===== src/rtl/inbuf_cell.sv =====
// inbuf_cell: receive-side link buffer for one router input port.
// Holds one 64-bit packet per virtual channel, decodes the held header into
// an XY-routed one-hot crossbar request, and releases the packet with the
// active hop field decremented on grant. The link side and crossbar side
// always address opposite VCs, selected by the router-wide polarity bit.
module inbuf_cell (
    input  logic        clk,
    input  logic        reset,
    input  logic        polarity,
    input  logic        si,
    output logic        ri,
    input  logic [63:0] di,
    output logic [4:0]  req,
    input  logic        gnt,
    output logic [63:0] dout,
    output logic [1:0]  full,
    output logic        err
);

    // Request encoding, bit order {PE, S, N, W, E}.
    localparam logic [4:0] REQ_E  = 5'b00001;
    localparam logic [4:0] REQ_W  = 5'b00010;
    localparam logic [4:0] REQ_N  = 5'b00100;
    localparam logic [4:0] REQ_S  = 5'b01000;
    localparam logic [4:0] REQ_PE = 5'b10000;

    logic        link_vc;
    logic        int_vc;
    logic        accept;
    logic [1:0]  full_vec;
    logic [63:0] data_buf [2];
    logic        err_q;

    assign link_vc = polarity;
    assign int_vc  = ~polarity;

    // Ready only depends on registered occupancy, so no path from si/di.
    assign ri     = ~full_vec[link_vc];
    assign accept = si & ~full_vec[link_vc];

    generate
        for (genvar gi = 0; gi < 2; gi++) begin : g_vc
            localparam logic VC = 1'(gi);

            logic [63:0] data_q;
            logic        occ_q;
            logic        fill;
            logic        drain;

            // Fill and drain of one VC can never coincide: link and
            // internal phases always address different VCs.
            assign fill  = accept & (link_vc == VC);
            assign drain = gnt & occ_q & (int_vc == VC);

            // Per-VC packet storage and occupancy flag.
            always_ff @(posedge clk) begin
                if (!reset) begin
                    data_q <= '0;
                    occ_q  <= 1'b0;
                end else if (fill) begin
                    data_q <= di;
                    occ_q  <= 1'b1;
                end else if (drain) begin
                    occ_q  <= 1'b0;
                end
            end

            assign data_buf[gi] = data_q;
            assign full_vec[gi] = occ_q;
        end
    endgenerate

    // Sticky protocol error: send into a full VC, or VC tag mismatching phase.
    always_ff @(posedge clk) begin
        if (!reset) begin
            err_q <= 1'b0;
        end else if ((si & ~full_vec[link_vc]) ? (di[63] != polarity) : si) begin
            err_q <= 1'b1;
        end
    end

    logic [63:0] pkt;
    logic [3:0]  hop_x;
    logic [3:0]  hop_y;
    logic [4:0]  req_d;
    logic [63:0] dout_d;

    assign pkt   = data_buf[int_vc];
    assign hop_x = pkt[55:52];
    assign hop_y = pkt[51:48];

    // XY routing of the internal-phase VC; X is exhausted before Y, and a
    // zero hop field is never decremented.
    always_comb begin
        req_d  = '0;
        dout_d = '0;
        if (full_vec[int_vc]) begin
            dout_d = pkt;
            if (hop_x != 4'd0) begin
                req_d         = pkt[62] ? REQ_W : REQ_E;
                dout_d[55:52] = hop_x - 4'd1;
            end else if (hop_y != 4'd0) begin
                req_d         = pkt[61] ? REQ_S : REQ_N;
                dout_d[51:48] = hop_y - 4'd1;
            end else begin
                req_d = REQ_PE;
            end
        end
    end

    assign req  = req_d;
    assign dout = dout_d;
    assign full = full_vec;
    assign err  = err_q;

endmodule


===== config.mk =====
export PLATFORM = ihp-sg13g2
export DESIGN_NAME = inbuf_cell
export DESIGN_NICKNAME = d
export VERILOG_FILES = /design/src/rtl/inbuf_cell.sv
export SDC_FILE = /design/constraint.sdc
export NUM_CORES = 1
export LEC_CHECK = 0
export ABC_AREA = 1
export BUFFER_PORTS_ARGS = -buffer_cell sg13g2_buf_4
export CAP_MARGIN = 10
export CORE_MARGIN = 20
export CORE_UTILIZATION = 30
export DETAILED_ROUTE_END_ITERATION = 8
export SLEW_MARGIN = 20
export SYNTH_ARGS = -nofsm -noshare
export SYNTH_HDL_FRONTEND = slang
export SYNTH_SLANG_ARGS = --single-unit

===== constraint.sdc =====
create_clock -name clk -period 1.1 [get_ports clk]
set_clock_uncertainty 0.05 [all_clocks]
set_input_delay 0.22 -clock clk [delete_from_list [all_inputs] [get_ports clk]]
set_output_delay 0.22 -clock clk [all_outputs]
set_load 0.02 [all_outputs]

===== ihp-sg13g2_excerpts/config.mk =====
# Excerpt of ihp-sg13g2/config.mk
# A value set with ?= is a default, which the design's own settings replace.
export DONT_USE_CELLS += \
sg13g2_lgcp_1 \
sg13g2_sighold \
sg13g2_slgcp_1 \
sg13g2_dfrbp_2
export MIN_ROUTING_LAYER    ?= Metal2
export MAX_ROUTING_LAYER    ?= Metal5

===== ihp-sg13g2_excerpts/tech.lef =====
# Excerpt of ihp-sg13g2/lef/sg13g2_tech.lef
LAYER Metal2
  TYPE ROUTING ;
  DIRECTION VERTICAL ;
  PITCH 0.48 ;
  WIDTH 0.20 ;
END Metal2
LAYER Metal3
  TYPE ROUTING ;
  DIRECTION HORIZONTAL ;
  PITCH 0.42 ;
  WIDTH 0.20 ;
END Metal3
LAYER Metal4
  TYPE ROUTING ;
  DIRECTION VERTICAL ;
  PITCH 0.48 ;
  WIDTH 0.20 ;
END Metal4
LAYER Metal5
  TYPE ROUTING ;
  DIRECTION HORIZONTAL ;
  PITCH 0.42 ;
  WIDTH 0.20 ;
END Metal5
# Excerpt of ihp-sg13g2/lef/sg13g2_stdcell.lef
SITE CoreSite
  CLASS CORE ;
  SIZE 0.48 BY 3.78 ;
END CoreSite

===== ihp-sg13g2_excerpts/setRC.tcl =====
# Excerpt of ihp-sg13g2/setRC.tcl
# kohm/um and pF/um, for estimates until the routed wires are extracted.
set_layer_rc -layer Metal2 -resistance 2.53519E-03 -capacitance 1.69121E-04
set_layer_rc -layer Metal3 -resistance 1.54329E-03 -capacitance 1.82832E-04
set_layer_rc -layer Metal4 -resistance 6.31424E-04 -capacitance 1.66454E-04
set_layer_rc -layer Metal5 -resistance 6.84051E-04 -capacitance 8.57431E-05
set_wire_rc -signal -resistance 2.07259E-03 -capacitance 1.73072E-04
set_wire_rc -clock -resistance 2.48603E-03 -capacitance 1.44812E-04

===== ihp-sg13g2_excerpts/cells.lib =====
/* An excerpt, not the whole library; the values are those that the flow read. It holds, for a
   selection of cell families, the type with the most total area after synthesis of the first run.
   Some cells of the worst setup path after synthesis of the first run are included. Some of that
   path's arcs have their delay table, with only the index points near the path's slews and loads.
   Everything else is left out. */
/* ihp-sg13g2/lib/sg13g2_stdcell_typ_1p20V_25C.lib */
library (sg13g2_stdcell_typ_1p20V_25C) {
  delay_model : table_lookup;
  capacitive_load_unit (1,pf);
  leakage_power_unit : "1pW";
  time_unit : "1ns";
  voltage_unit : "1V";
  nom_temperature : 25;
  nom_voltage : 1.2;
  operating_conditions (sg13g2_stdcell_typ_1p20V_25C) {
    process : 1;
    temperature : 25;
    voltage : 1.2;
  }
  lu_table_template (TIMING_DELAY_7x7ds1) {
    variable_1 : input_net_transition;
    variable_2 : total_output_net_capacitance;
  }
  cell (sg13g2_a21oi_1) {
    area : 9.072;
    cell_leakage_power : 114.477;
    pin (Y) {
      direction : "output";
      function : "!((A1*A2)+B1)";
    }
    pin (A1) {
      direction : "input";
      capacitance : 0.00301392;
    }
    pin (A2) {
      direction : "input";
      capacitance : 0.00304949;
    }
    pin (B1) {
      direction : "input";
      capacitance : 0.00287829;
    }
  }
  cell (sg13g2_buf_8) {
    area : 23.5872;
    pin (X) {
      direction : "output";
      function : "A";
      timing () {
        related_pin : "A";
        timing_sense : positive_unate;
        timing_type : combinational;
        cell_fall (TIMING_DELAY_7x7ds1) {
          index_1 ("0.0186, 0.0966");
          index_2 ("0.001, 0.1872");
          values ( \
            "0.0630408, 0.128584", \
            "0.100198, 0.166951" \
          );
        }
      }
    }
    pin (A) {
      direction : "input";
      capacitance : 0.00856578;
    }
  }
  cell (sg13g2_dfrbpq_1) {
    area : 48.9888;
    cell_leakage_power : 510.516;
    pin (Q) {
      direction : "output";
      function : "IQ";
    }
    pin (CLK) {
      direction : "input";
      capacitance : 0.00276968;
    }
    pin (D) {
      direction : "input";
      capacitance : 0.00141962;
    }
    pin (RESET_B) {
      direction : "input";
      capacitance : 0.00508666;
    }
    ff (IQ,IQN) {
      clear : "RESET_B'";
      clocked_on : "CLK";
      next_state : "D";
    }
  }
  cell (sg13g2_nand2_1) {
    area : 7.2576;
    cell_leakage_power : 81.2456;
    pin (Y) {
      direction : "output";
      function : "!(A*B)";
      timing () {
        related_pin : "A";
        timing_sense : negative_unate;
        timing_type : combinational;
        cell_fall (TIMING_DELAY_7x7ds1) {
          index_1 ("0.0186, 0.0966, 0.174");
          index_2 ("0.001, 0.0234, 0.039");
          values ( \
            "0.0301493, 0.124142, 0.187883", \
            "0.0529312, 0.165599, 0.230177", \
            "0.0657727, 0.201198, 0.27019" \
          );
        }
      }
    }
    pin (A) {
      direction : "input";
      capacitance : 0.00288593;
    }
    pin (B) {
      direction : "input";
      capacitance : 0.00297812;
    }
  }
  cell (sg13g2_nor3_1) {
    area : 9.072;
    pin (Y) {
      direction : "output";
      function : "!(A+B+C)";
      timing () {
        related_pin : "C";
        timing_sense : negative_unate;
        timing_type : combinational;
        cell_rise (TIMING_DELAY_7x7ds1) {
          index_1 ("0.0186, 0.0966");
          index_2 ("0.001, 0.0234");
          values ( \
            "0.05497, 0.255903", \
            "0.079928, 0.28532" \
          );
        }
      }
    }
    pin (A) {
      direction : "input";
      capacitance : 0.00301098;
    }
    pin (B) {
      direction : "input";
      capacitance : 0.00302226;
    }
    pin (C) {
      direction : "input";
      capacitance : 0.00289876;
    }
  }
  cell (sg13g2_o21ai_1) {
    area : 9.072;
    cell_leakage_power : 126.64;
    pin (Y) {
      direction : "output";
      function : "!((A1+A2)*B1)";
      timing () {
        related_pin : "A1";
        timing_sense : negative_unate;
        timing_type : combinational;
        cell_rise (TIMING_DELAY_7x7ds1) {
          index_1 ("0.0186, 0.0966");
          index_2 ("0.001, 0.0234, 0.039");
          values ( \
            "0.0668415, 0.223627, 0.330984", \
            "0.0953483, 0.256032, 0.363672" \
          );
        }
      }
    }
    pin (A1) {
      direction : "input";
      capacitance : 0.00337155;
    }
    pin (A2) {
      direction : "input";
      capacitance : 0.0033406;
    }
    pin (B1) {
      direction : "input";
      capacitance : 0.00320963;
    }
  }
}

Use of the excerpt's cells after synthesis of the first run --
Instances and area:
- dfrbpq_1 | count 131, area of all instances 6417.5 um^2
- a21oi_1 | count 189, area of all instances 1714.6 um^2
- o21ai_1 | count 138, area of all instances 1251.9 um^2
- nand2_1 | count 132, area of all instances 958.0 um^2
- nor3_1 | count 4, area of all instances 36.3 um^2
- buf_8 | count 1, area of all instances 23.6 um^2
- types not in the excerpt (18) | count 238, area of all instances 1672.9 um^2
- total | count 833, area of all instances 12074.8 um^2

Cell delays on the worst setup path before layout of the first run --
No wires, ideal clock.
Start of the path: path type input port to output port, input arrival 0.2200 ns
Arcs:
- buf_16 | timing arc A -> X, transitions fall -> fall, slew at the input 0.0000 ns, load capacitance 0.0474 pF, cell delay 0.0625 ns
- buf_16 | timing arc A -> X, transitions fall -> fall, slew at the input 0.0242 ns, load capacitance 0.0348 pF, cell delay 0.0718 ns
- buf_8 | timing arc A -> X, transitions fall -> fall, slew at the input 0.0227 ns, load capacitance 0.0280 pF, cell delay 0.0745 ns
- o21ai_1 | timing arc A1 -> Y, transitions fall -> rise, slew at the input 0.0262 ns, load capacitance 0.0118 pF, cell delay 0.1457 ns
- nor2_1 | timing arc B -> Y, transitions rise -> fall, slew at the input 0.1525 ns, load capacitance 0.0029 pF, cell delay 0.0591 ns
- nand2_1 | timing arc B -> Y, transitions fall -> rise, slew at the input 0.0407 ns, load capacitance 0.0094 pF, cell delay 0.0596 ns
- nand2_1 | timing arc A -> Y, transitions rise -> fall, slew at the input 0.0549 ns, load capacitance 0.0056 pF, cell delay 0.0620 ns
- nor3_1 | timing arc C -> Y, transitions fall -> rise, slew at the input 0.0504 ns, load capacitance 0.0200 pF, cell delay 0.2371 ns
End of the path: arrival 0.9924 ns, data required time 0.8300 ns, slack -0.1624 ns

==> qor_table.md, run 1 <==
| Quantity | Reported |
|:---|:---|
| Stage delay of the slowest cell on the critical path | 0.18 ns |
| Max H-tree Level | 5 |
| Slowest stage cell, crit path | sg13g2_dfrbpq_2 |
| Cells after synthesis | 833 |
| DP Area | 16500 um^2 |
| RSZ-0062 raised after global routing | true |
| Number of design-rule violations left by the first detailed-router iteration | 287 |
| Mean Syn Cell Area | 14.5 um^2 |
| Number of distinct library cell variants in the gate-level netlist after synthesis | 24 |
| Via density per instance | 4.99 |
| Total negative setup slack | -23.77 ns |
| Setup slack after placement | -0.378 ns |
| Power per unit of standard cell area | 721 nW/um^2 |
| Largest net degree at the start of global routing | 17 |
| Antenna fix cells | 0 |
| Largest fanout on the critical path | 4 |
| Crit start category | flip-flop |
| Max-cap violation count | 0 |
| Total wirelength of the detailed-routed design | 29.8 mm |
| Metal4 demand-to-capacity share in global routing | 0% |
| Crit path buffers/inverters | 4 |
| Hold slack final | 0.0753 ns |
| CP arrival | 1.31 ns |
| Area growth from synthesis to layout | 70.1% |
| Die area | 57900 um^2 |
| Count of filler cells inserted in the layout | 2231 |
| Layout Utilization | 52.2% |
| Number of buffers between clock root and the deepest sink | 3 |
| Mapped cell area | 12100 um^2 |
| Tcrit/Tclk final | 144% |
| Yosys Warn Count | 1 |
| Slew Limit Fails | 0 |
| Most used routing layer in global routing | Metal2 |
| Total of buffers placed on input and output ports | 141 |
| Number of antenna violations at the first check in global routing | 0 |
| Metal2 Resource Use GR | 17.8% |
| Achievable clock frequency | 633 MHz |
| TritonCTS clock tree | done |
| Insertion delay of the later-clocked pin in the worst-skew pair | 0.37 ns |
| Chip Width | 241 um |
| Chain of cells forming the critical path | nand2_2 > nand2_2 > nor2_2 > nand3_1 > buf_2 > buf_2 > nand2_2 > buf_2 > nor2_2 > buf_8 |
| Final std cells w/o fill | 1331 |
| Remaining global-route overflow | 0 |
| Number of global-route vias before repair | 7020 |
| Die boundary height | 241 um |
| Fin area | 20500 um^2 |
| Number of nets still failing antenna checks after routing | 0 |
| Req. time, crit path | 0.83 ns |
| Part of the Yosys area used for sequential elements | 53.1% |
| Final min period | 1.58 ns |
| Routed vias | 6643 |
| Setup violation total in the final timing report | 70 |
| Post-DP HPWL | 22.3 mm |
| Boundary Pins | 142 |
| Number of nets in the final layout | 1399 |
| Worst max-slew margin expressed relative to the limit | 88.1% |
| Actual slew at the worst max-slew pin | 0.298 ns |
| Wire length of the first global-routing pass | 46.2 mm |
| Register Area | 6430 um^2 |
| Final Worst Setup Slack | -0.480 ns |
| Highest ir drop seen on vdd | 18200 uV |
| Hold WC Path Type | in2reg |
| Clock transition time at the flip-flop clock pins of the worst setup and hold paths | 0.03 ns |
| Placed Cells incl. Taps | 1193 |
| Result of the run | finished, violations left |
| Pins over their fanout limit | 1 |
| Total clock buffers created by CTS | 49 |
| Clock sink count | 131 |
| Fraction of final layout cells with drive strength greater than 1 | 28.6% |
| Seq cells post-synth | 131 |
| Footprint of the multi-input gates | 4670 um^2 |
| Total power | 14.8 mW |
| Core Box Area | 39300 um^2 |
| Placer congestion estimate | 0.515 |
| Clock Root Buffer | sg13g2_buf_8 |
| Number of optimization iterations in the first detailed-route pass | 4 |
| Metal3 track demand over resource in global routing | 10.4% |
| Failing checks | fanout limit, setup timing |
| Crit Path Category | reg2out |
| Drt drc | 0 |
| Total number of placement rows | 52 |
| Kind of end point of the critical path | output port |
| Family of cells with the greatest summed delay on the critical path | buffers and inverters |
| Lkg Pwr | 1370 nW |
| Tap cells | 0 |
| Initial core utilization | 30.7% |
| GRT Total Usage | 6.85% |
| Hold Vio Cnt, Final | 0 |
| Routed wirelength normalized by instance count | 22.4 um |
==> final timing paths <==
kind | from | to | slack [ns] | cells after the start
hold / removal | reset | g_vc[1].data_q[24] | 0.08 | 4
setup reg to reg | g_vc[1].occ_q | g_vc[1].data_q[2] | 0 | 9
hold reg to reg | err | err | 0.23 | 2
setup / recovery | g_vc[0].data_q[52] | req[1] | -0.48 | 10
==> layer usage <==
| layer | up-vias | routed length (um) |
|---|---|---|
| Metal2 | 2893 | 17100 |
| Metal1 | 3658 | - |
| Metal5 | - | 0 |
| Metal4 | 0 | 700 |
| Metal3 | 92 | 12000 |
==> Yosys cell counts <==
cell / number / share of area, %
sg13g2_nand2_1: 132 / 7.9
sg13g2_nor2_2: 2 / 0.18
sg13g2_dfrbpq_1: 131 / 53
sg13g2_nand2_2: 4 / 0.36
sg13g2_a21oi_1: 189 / 14
sg13g2_inv_8: 1 / 0.15
sg13g2_nand3_1: 2 / 0.15
sg13g2_nor2_1: 13 / 0.78
sg13g2_buf_16: 2 / 0.75
sg13g2_nor2b_1: 3 / 0.23
sg13g2_buf_1: 44 / 2.6
sg13g2_xor2_1: 1 / 0.12
sg13g2_buf_2: 19 / 1.4
sg13g2_or2_1: 1 / 0.075
sg13g2_nand4_1: 1 / 0.090
sg13g2_o21ai_1: 138 / 10
sg13g2_nor3_1: 4 / 0.30
sg13g2_a21o_1: 1 / 0.11
sg13g2_a21oi_2: 1 / 0.12
sg13g2_nand2b_1: 2 / 0.15
sg13g2_tiehi: 1 / 0.060
sg13g2_buf_8: 1 / 0.20
sg13g2_inv_1: 138 / 6.2
sg13g2_buf_4: 2 / 0.24
==> flip-flops by register name, summed over array words and instances (netlist names) <==
signal and count:
g_vc.data_q 128, g_vc.occ_q 2, err 1
==> cells in the final DEF, fill, tap and decap left out, types with 6 or more instances in the layout <==
master	n
sg13g2_buf_16	32
sg13g2_dlygate4sd3_1	65
sg13g2_nand2_1	120
sg13g2_dfrbpq_1	126
sg13g2_o21ai_1	138
sg13g2_buf_2	24
sg13g2_a21oi_1	132
sg13g2_buf_8	119
sg13g2_buf_4	104
sg13g2_inv_1	135
sg13g2_nand2_2	16
sg13g2_a21oi_2	58
sg13g2_tiehi	131
sg13g2_nor2_2	10
sg13g2_buf_1	89
sg13g2_inv_2	6
==> tightest hold or removal path: cells and delay by family <==
kind                   cells  cell delay [ns]
buffers and inverters      2             0.18
AO/OA/AOI/OAI              2             0.07
==> cells by family (layout without fill, tap and decap cells) <==
kind of cell	count (synthesis)	count (layout)	synth area share, %
AOI/OAI and AO/OA	329	329	24.8
other	1	131	0.0601
xor gates and xnor gates	1	1	0.120
buffers and inverters	207	575	11.6
DFF	131	131	53.1
and+or+nand+nor	164	164	10.2
==> where the power goes <==
group          total [mW]  internal, mW  switching, mW
Combinational        1.73         0.918          0.809
Sequential           6.95          6.85         0.0972
Clock                6.12          4.31           1.80
Total                14.8          12.1           2.71
==> repair_timing <==
item / 4_1_cts / 5_1_grt
hold buffers: 62 / 3
setup buffers: 25 / 7
endpoints found under the hold margin: 102 / 5
resized for setup: 125 / 37
pin swaps: 15 / 15
setup endpoints to repair: 149 / 141
==> final cells by class <==
type                       count  area share (%)
sequential                   131            31.3
timing repair buffer         384            30.1
multi-input combinational    494            22.7
clock buffer                  49            7.33
tie                          131            4.63
inverter                     139            3.80
clock inverter                 3          0.0795
Note: power is estimated with default switching activity, not from simulation.
==> inputs of run 2 (changes only) <==
BUFFER_PORTS_ARGS = -buffer_cell sg13g2_buf_1   (was -buffer_cell sg13g2_buf_4)
CELL_PAD_IN_SITES_DETAIL_PLACEMENT = 1   (was default)
CELL_PAD_IN_SITES_GLOBAL_PLACEMENT = 1   (was default)
PLACE_DENSITY_LB_ADDON = 0.1   (was default)
==> qor_table.md, run 2 (synthesis results as in run 1) <==
| Quantity | Reported | Change |
|:---|:---|:---|
| Result of the run | finished, violations left |  |
| Failing checks | fanout limit, setup timing |  |
| Power per unit of standard cell area | 766 nW/um^2 | +6.4% |
| Max-cap violation count | 0 | unchanged |
| Kind of end point of the critical path | output port |  |
| Crit Path Category | reg2out |  |
| Largest fanout on the critical path | 5 | +1 |
| Die area | 57900 um^2 | unchanged |
| Number of cells on the worst reg-to-reg path | 8 | -1 |
| Routed wirelength normalized by instance count | 23.8 um | +6.3% |
| Highest ir drop seen on vdd | 13200 uV | -28% |
| FF-to-FF End | g_vc[0].data_q[16] |  |
| Family of cells with the greatest summed delay on the critical path | simple AND/OR/NAND/NOR gates |  |
| Crit path buffers/inverters | 2 | -2 |
| Wire length of the first global-routing pass | 47.0 mm | +1.8% |
| Clock sink count | 131 | unchanged |
| Number of optimization iterations in the first detailed-route pass | 4 | unchanged |
| Wire length on Metal3 | 13.2 mm | +10% |
| RSZ-0062 raised after global routing | true |  |
| Boundary Pins | 142 | unchanged |
| Crit start category | flip-flop |  |
| Commonest cells after routing, fill and taps aside | sg13g2_buf_1, sg13g2_o21ai_1, sg13g2_inv_1 |  |
| Placer congestion estimate | 0.517 | +0.41% |
| Instance count along the most critical hold path | 3 | -1 |
| Slowest stage cell, crit path | sg13g2_dfrbpq_2 |  |
| Number of design-rule violations left by the first detailed-router iteration | 202 | -30% |
| Drt drc | 0 | unchanged |
| Insertion delay of the later-clocked pin in the worst-skew pair | 0.37 ns | about the same |
| Startpoint of the worst hold path | di[28] |  |
| Number of nets still failing antenna checks after routing | 0 | unchanged |
| Number of buffers between clock root and the deepest sink | 3 | unchanged |
| Actual slew at the worst max-slew pin | 0.207 ns | -0.0901 ns |
| CP arrival | 1.25 ns | -0.06 ns |
| Total wirelength of the detailed-routed design | 30.4 mm | +2.1% |
| Initial core utilization | 30.7% | unchanged |
| Fraction of final layout cells with drive strength greater than 1 | 25.3% | -3.3 points |
| Final Worst Setup Slack | -0.415 ns | +0.0647 ns |
| Setup slack of the most critical reg-to-reg path | 0.05 ns | +0.05 ns |
| Hold Vio Cnt, Final | 0 | unchanged |
| Total number of placement rows | 52 | unchanged |
| Number of nets in the final layout | 1347 | -3.7% |
| Via density per instance | 4.98 | -0.24% |
| Max FFs per register | 128 | unchanged |
| Stage delay of the slowest cell on the critical path | 0.18 ns | about the same |
| Number of antenna violations at the first check in global routing | 0 | unchanged |
| Biggest register | g_vc.data_q |  |
| Worst max-slew margin expressed relative to the limit | 91.7% | +3.6 points |
| Number of global-route vias before repair | 7017 | -0.043% |
| Worst reg2reg startpoint | g_vc[0].occ_q |  |
| Most frequent standard cell in the layout excluding fill and tap cells | sg13g2_buf_1 |  |
| Most frequent cell on the critical path | sg13g2_nand2_2 |  |
| Chain of cells forming the critical path | nand2_2 > nand2_2 > nor2_2 > nand3_1 > buf_4 > o21ai_1 > a21oi_2 > buf_8 |  |
| Total power | 14.6 mW | -1.5% |
| Total of buffers placed on input and output ports | 141 | unchanged |
| TritonCTS clock tree | done |  |
| Routed vias | 6368 | -4.1% |
| Slew Limit Fails | 0 | unchanged |
| Max H-tree Level | 5 | unchanged |
| Final min period | 1.52 ns | -0.0647 ns |
| Die boundary height | 241 um | unchanged |
| Chip Width | 241 um | unchanged |
| Pins over their fanout limit | 1 | unchanged |
| Metal2 WL | 17.2 mm | +0.36% |
| Post-DP HPWL | 23.4 mm | +4.9% |
| Req. time, crit path | 0.83 ns | about the same |
| Achievable clock frequency | 660 MHz | +4.3% |
| Core Box Area | 39300 um^2 | unchanged |
| Clock Root Buffer | sg13g2_buf_8 |  |
| Total clock buffers created by CTS | 49 | unchanged |
| Setup violation total in the final timing report | 70 | unchanged |
| Number of logic stages on the critical path including buffering | 8 | -2 |
| Tcrit/Tclk final | 138% | -5.9 points |
| Largest net degree at the start of global routing | 17 | unchanged |
| Area growth from synthesis to layout | 57.5% |  |
| Layout Utilization | 48.3% | -3.8 points |
| Antenna fix cells | 0 | unchanged |
| Tap cells | 0 | unchanged |
| GRT Total Usage | 6.98% | +0.13 points |
| Sink of the worst hold path | g_vc[1].data_q[28] |  |
| Sum of Metal4 wire segment lengths after detailed routing | 67 um | -90% |
| Remaining global-route overflow | 0 | unchanged |
| Hold WC Path Type | in2reg |  |
| Lkg Pwr | 1320 nW | -3.7% |
| Clock transition time at the flip-flop clock pins of the worst setup and hold paths | 0.02 ns | about the same |
run 2: cell types whose count changed in the layout (fill, tap and decap cells not counted), sizes merged:
cell	previous run	this run
dlygate4sd3	65	14
buf	368	367
run 2: timing repair:
| item | CTS | global route |
|---|---|---|
| setup buffers | 19 | 13 |
| hold buffers | 10 | 4 |
| setup endpoints to repair | 170 | 116 |
| hold endpoints to repair | 14 | 4 |
| pin swaps | 7 | 10 |
| gates resized for setup | 192 | 45 |
run 2: how the worst max path moves through the flow:
stage               endpoint          startpoint  slack, ns
global route        dout[49]  g_vc[1].data_q[52]      -0.54
finish              dout[48]  g_vc[1].data_q[52]      -0.42
floorplan           dout[49]            polarity      -0.12
global placement    dout[47]            polarity      -0.41
detailed placement    req[3]            polarity      -0.44
CTS                 dout[48]  g_vc[1].data_q[52]      -0.44
run 2: report_power, final:
part           internal, mW  switching [mW]
Combinational         0.731           0.794
Sequential             6.86          0.0984
Clock                  4.31            1.79
run 2: final cells by class:
type | count | area (um^2)
flip-flops and latches | 131 | 6430
multi-input cells | 494 | 4680
fillers | 2712 | 20300
clock buffers | 49 | 1500
clock inverters | 3 | 16.3
repair buffers | 332 | 4650
tie cells | 131 | 951
inverters | 139 | 795
run 2: worst min-delay path, cell delays in order:
cell	delay, ns
sg13g2_buf_1	0.06
sg13g2_o21ai_1	0.09
sg13g2_a21oi_1	0.03
run 2: per-stage QoR:
| step | area, um^2 | hold slack, ns | setup TNS, ns | cells | setup WS (ns) |
|---|---|---|---|---|---|
| 2_1_floorplan | 13400 | 0.216 | -1.38 | 963 | -0.125 |
| 3_3_place_gp | 15400 | 0.225 | -61.82 | 1185 | -0.407 |
| 3_5_place_dp | 15500 | 0.227 | -65.19 | 1187 | -0.438 |
| 4_1_cts | 18600 | 0.000683 | -25.56 | 1268 | -0.442 |
| 5_1_grt | 19000 | 0.000584 | -30.60 | 1279 | -0.538 |
| 6_report | 19000 | 0.0228 | -23.81 | 1279 | -0.415 |
run 2: metal layers:
metal	part of all wire (%)	vias to the layer above	GRT usage, %
Metal5	0	-	0
Metal3	43	19	11.1
Metal1	-	3545	-
Metal4	0.22	0	0
Metal2	56	2804	17.5
==> inputs of run 3 (changes only) <==
CORE_ASPECT_RATIO = 0.8   (was default)
==> qor_table.md, run 3 (synthesis results as in run 1) <==
| Quantity | Reported | Change |
|:---|:---|:---|
| Crit Path Category | reg2out |  |
| Initial core utilization | 31.0% | +0.36 points |
| Number of optimization iterations in the first detailed-route pass | 4 | unchanged |
| Actual slew at the worst max-slew pin | 0.269 ns | +0.0614 ns |
| Number of nets in the final layout | 1373 | +1.9% |
| Clock transition time at the flip-flop clock pins of the worst setup and hold paths | 0.02 ns | about the same |
| Largest net degree at the start of global routing | 17 | unchanged |
| Total clock buffers created by CTS | 49 | unchanged |
| Failing checks | fanout limit, setup timing |  |
| Antenna fix cells | 0 | unchanged |
| Die area | 58000 um^2 | +0.17% |
| Remaining global-route overflow | 0 | unchanged |
| Total wirelength of the detailed-routed design | 30.2 mm | -0.95% |
| Number of design-rule violations left by the first detailed-router iteration | 191 | -5.4% |
| Wire length on Metal3 | 13.5 mm | +2.4% |
| Lkg Pwr | 1280 nW | -3.0% |
| CP arrival | 1.24 ns | about the same |
| Slowest stage cell, crit path | sg13g2_dfrbpq_2 |  |
| Power per unit of standard cell area | 768 nW/um^2 | +0.15% |
| Area growth from synthesis to layout | 57.3% |  |
| Number of global-route vias before repair | 7169 | +2.2% |
| Number of cells on the worst reg-to-reg path | 8 | unchanged |
| Wire length of the first global-routing pass | 46.6 mm | -0.89% |
| Final min period | 1.51 ns | -0.00509 ns |
| Fraction of final layout cells with drive strength greater than 1 | 25.2% | -0.12 points |
| Max-cap violation count | 0 | unchanged |
| Hold WC Path Type | in2reg |  |
| Boundary Pins | 142 | unchanged |
| Stage delay of the slowest cell on the critical path | 0.18 ns | about the same |
| Crit path buffers/inverters | 3 | +1 |
| Total of buffers placed on input and output ports | 141 | unchanged |
| Tcrit/Tclk final | 137% | -0.46 points |
| Via density per instance | 4.89 | -1.8% |
| Crit start category | flip-flop |  |
| Clock sink count | 131 | unchanged |
| Worst max-slew margin expressed relative to the limit | 89.3% | -2.4 points |
| Routed wirelength normalized by instance count | 23.1 um | -2.9% |
| Highest ir drop seen on vdd | 8490 uV | -36% |
| Max H-tree Level | 5 | unchanged |
| Hold slack final | 0.0243 ns | +0.00154 ns |
| Chain of cells forming the critical path | nand2_2 > nand2_2 > nor2_2 > buf_2 > nand4_1 > buf_1 > a21oi_2 > buf_2 |  |
| RSZ-0062 raised after global routing | true |  |
| Die boundary height | 219 um | -8.8% |
| Startpoint of the worst hold path | di[54] |  |
| Total negative setup slack | -21.37 ns | +2.44 ns |
| Most frequent standard cell in the layout excluding fill and tap cells | sg13g2_buf_1 |  |
| Number of nets still failing antenna checks after routing | 0 | unchanged |
| Routed vias | 6379 | +0.17% |
| Sink of the worst hold path | g_vc[0].data_q[54] |  |
| Slew Limit Fails | 0 | unchanged |
| Final Worst Setup Slack | -0.410 ns | +0.00509 ns |
| Hold Vio Cnt, Final | 0 | unchanged |
| Tap cells | 0 | unchanged |
| Biggest register | g_vc.data_q |  |
| Chip Width | 264 um | +9.8% |
| Req. time, crit path | 0.83 ns | about the same |
| Kind of end point of the critical path | output port |  |
| Drt drc | 0 | unchanged |
| Worst reg2reg startpoint | g_vc[0].occ_q |  |
| Sum of Metal4 wire segment lengths after detailed routing | 66 um | -1.5% |
| Number of antenna violations at the first check in global routing | 0 | unchanged |
| Placer congestion estimate | 0.507 | -1.8% |
| Achievable clock frequency | 662 MHz | +0.34% |
| Insertion delay of the later-clocked pin in the worst-skew pair | 0.37 ns | about the same |
| Number of buffers between clock root and the deepest sink | 3 | unchanged |
| Setup slack of the most critical reg-to-reg path | 0.05 ns | about the same |
| Total number of placement rows | 46 | -12% |
| Metal2 WL | 16.6 mm | -3.5% |
| Setup violation total in the final timing report | 70 | unchanged |
| Result of the run | finished, violations left |  |
| Family of cells with the greatest summed delay on the critical path | simple AND/OR/NAND/NOR gates |  |
| TritonCTS clock tree | done |  |
| Max FFs per register | 128 | unchanged |
| Count of filler cells inserted in the layout | 2723 | +0.41% |
| Post-DP HPWL | 23.3 mm | -0.32% |
| GRT Total Usage | 6.90% | -0.088 points |
| Commonest cells after routing, fill and taps aside | sg13g2_buf_1, sg13g2_inv_1, sg13g2_o21ai_1 |  |
| FF-to-FF End | g_vc[0].data_q[5] |  |
| Core Box Area | 38900 um^2 | -1.1% |
| Largest fanout on the critical path | 3 | -2 |
| Instance count along the most critical hold path | 3 | unchanged |
| Clock Root Buffer | sg13g2_buf_8 |  |
| Pins over their fanout limit | 1 | unchanged |
-- run 3: how the worst max path moves through the flow --
| stage | end | from | cells after the start |
|---|---|---|---|
| floorplan | dout[49] | polarity | 8 |
| global placement | req[3] | polarity | 11 |
| detailed placement | dout[9] | polarity | 8 |
| CTS | dout[48] | g_vc[1].data_q[52] | 8 |
| global route | dout[50] | g_vc[0].data_q[52] | 10 |
| finish | dout[48] | g_vc[1].data_q[52] | 8 |
-- run 3: layout make-up --
cell class | instances | area [um^2] | share of cell area [%]
flip-flops and latches | 131 | 6430 | 33.8
multi-input cells | 494 | 4660 | 24.6
repair buffers | 358 | 4650 | 24.5
clock buffers | 49 | 1500 | 7.92
tie cells | 131 | 951 | 5.01
inverters | 139 | 775 | 4.08
clock inverters | 3 | 16.3 | 0.0860
-- run 3: worst min-delay path, delay by kind of cell --
kind,cells,cell delay [ns]
buf+inv,1,0.07
compound gates,2,0.12
-- run 3: report_power, final --
part           internal [mW]  switching [mW]
clock                   4.31            1.81
combinational          0.722           0.782
sequential              6.86          0.0998
-- run 3: timing repair --
item                                    CTS  global route
gates resized for setup                 164            59
hold buffers                             20             0
cloned                                    0             0
endpoints found under the hold margin    28             0
endpoints found under the setup margin  138           145
pin swaps                                10            12
setup buffers                            13             8
-- run 3: per-layer routing --
metal   track usage (%)  vias to the layer above  share of wire, %
Metal2             16.6                     2774                55
Metal5                0                        -                 0
Metal1                -                     3596                 -
Metal3             11.5                        9                45
Metal4                0                        0              0.22
-- run 3: stage by stage --
stage / cells / total power, mW / setup slack, ns / cell area (um^2) / utilization [%]
floorplan: 963 / 7.65 / -0.125 / 13400 / -
global placement: 1216 / 8.16 / -0.381 / 15600 / 40.0
detailed placement: 1217 / 8.18 / -0.418 / 15600 / 40.0
CTS: 1300 / 14.6 / -0.429 / 18400 / 47.4
global route: 1305 / 15.1 / -0.523 / 19000 / 48.8
finish: 1305 / 14.6 / -0.410 / 19000 / 48.8
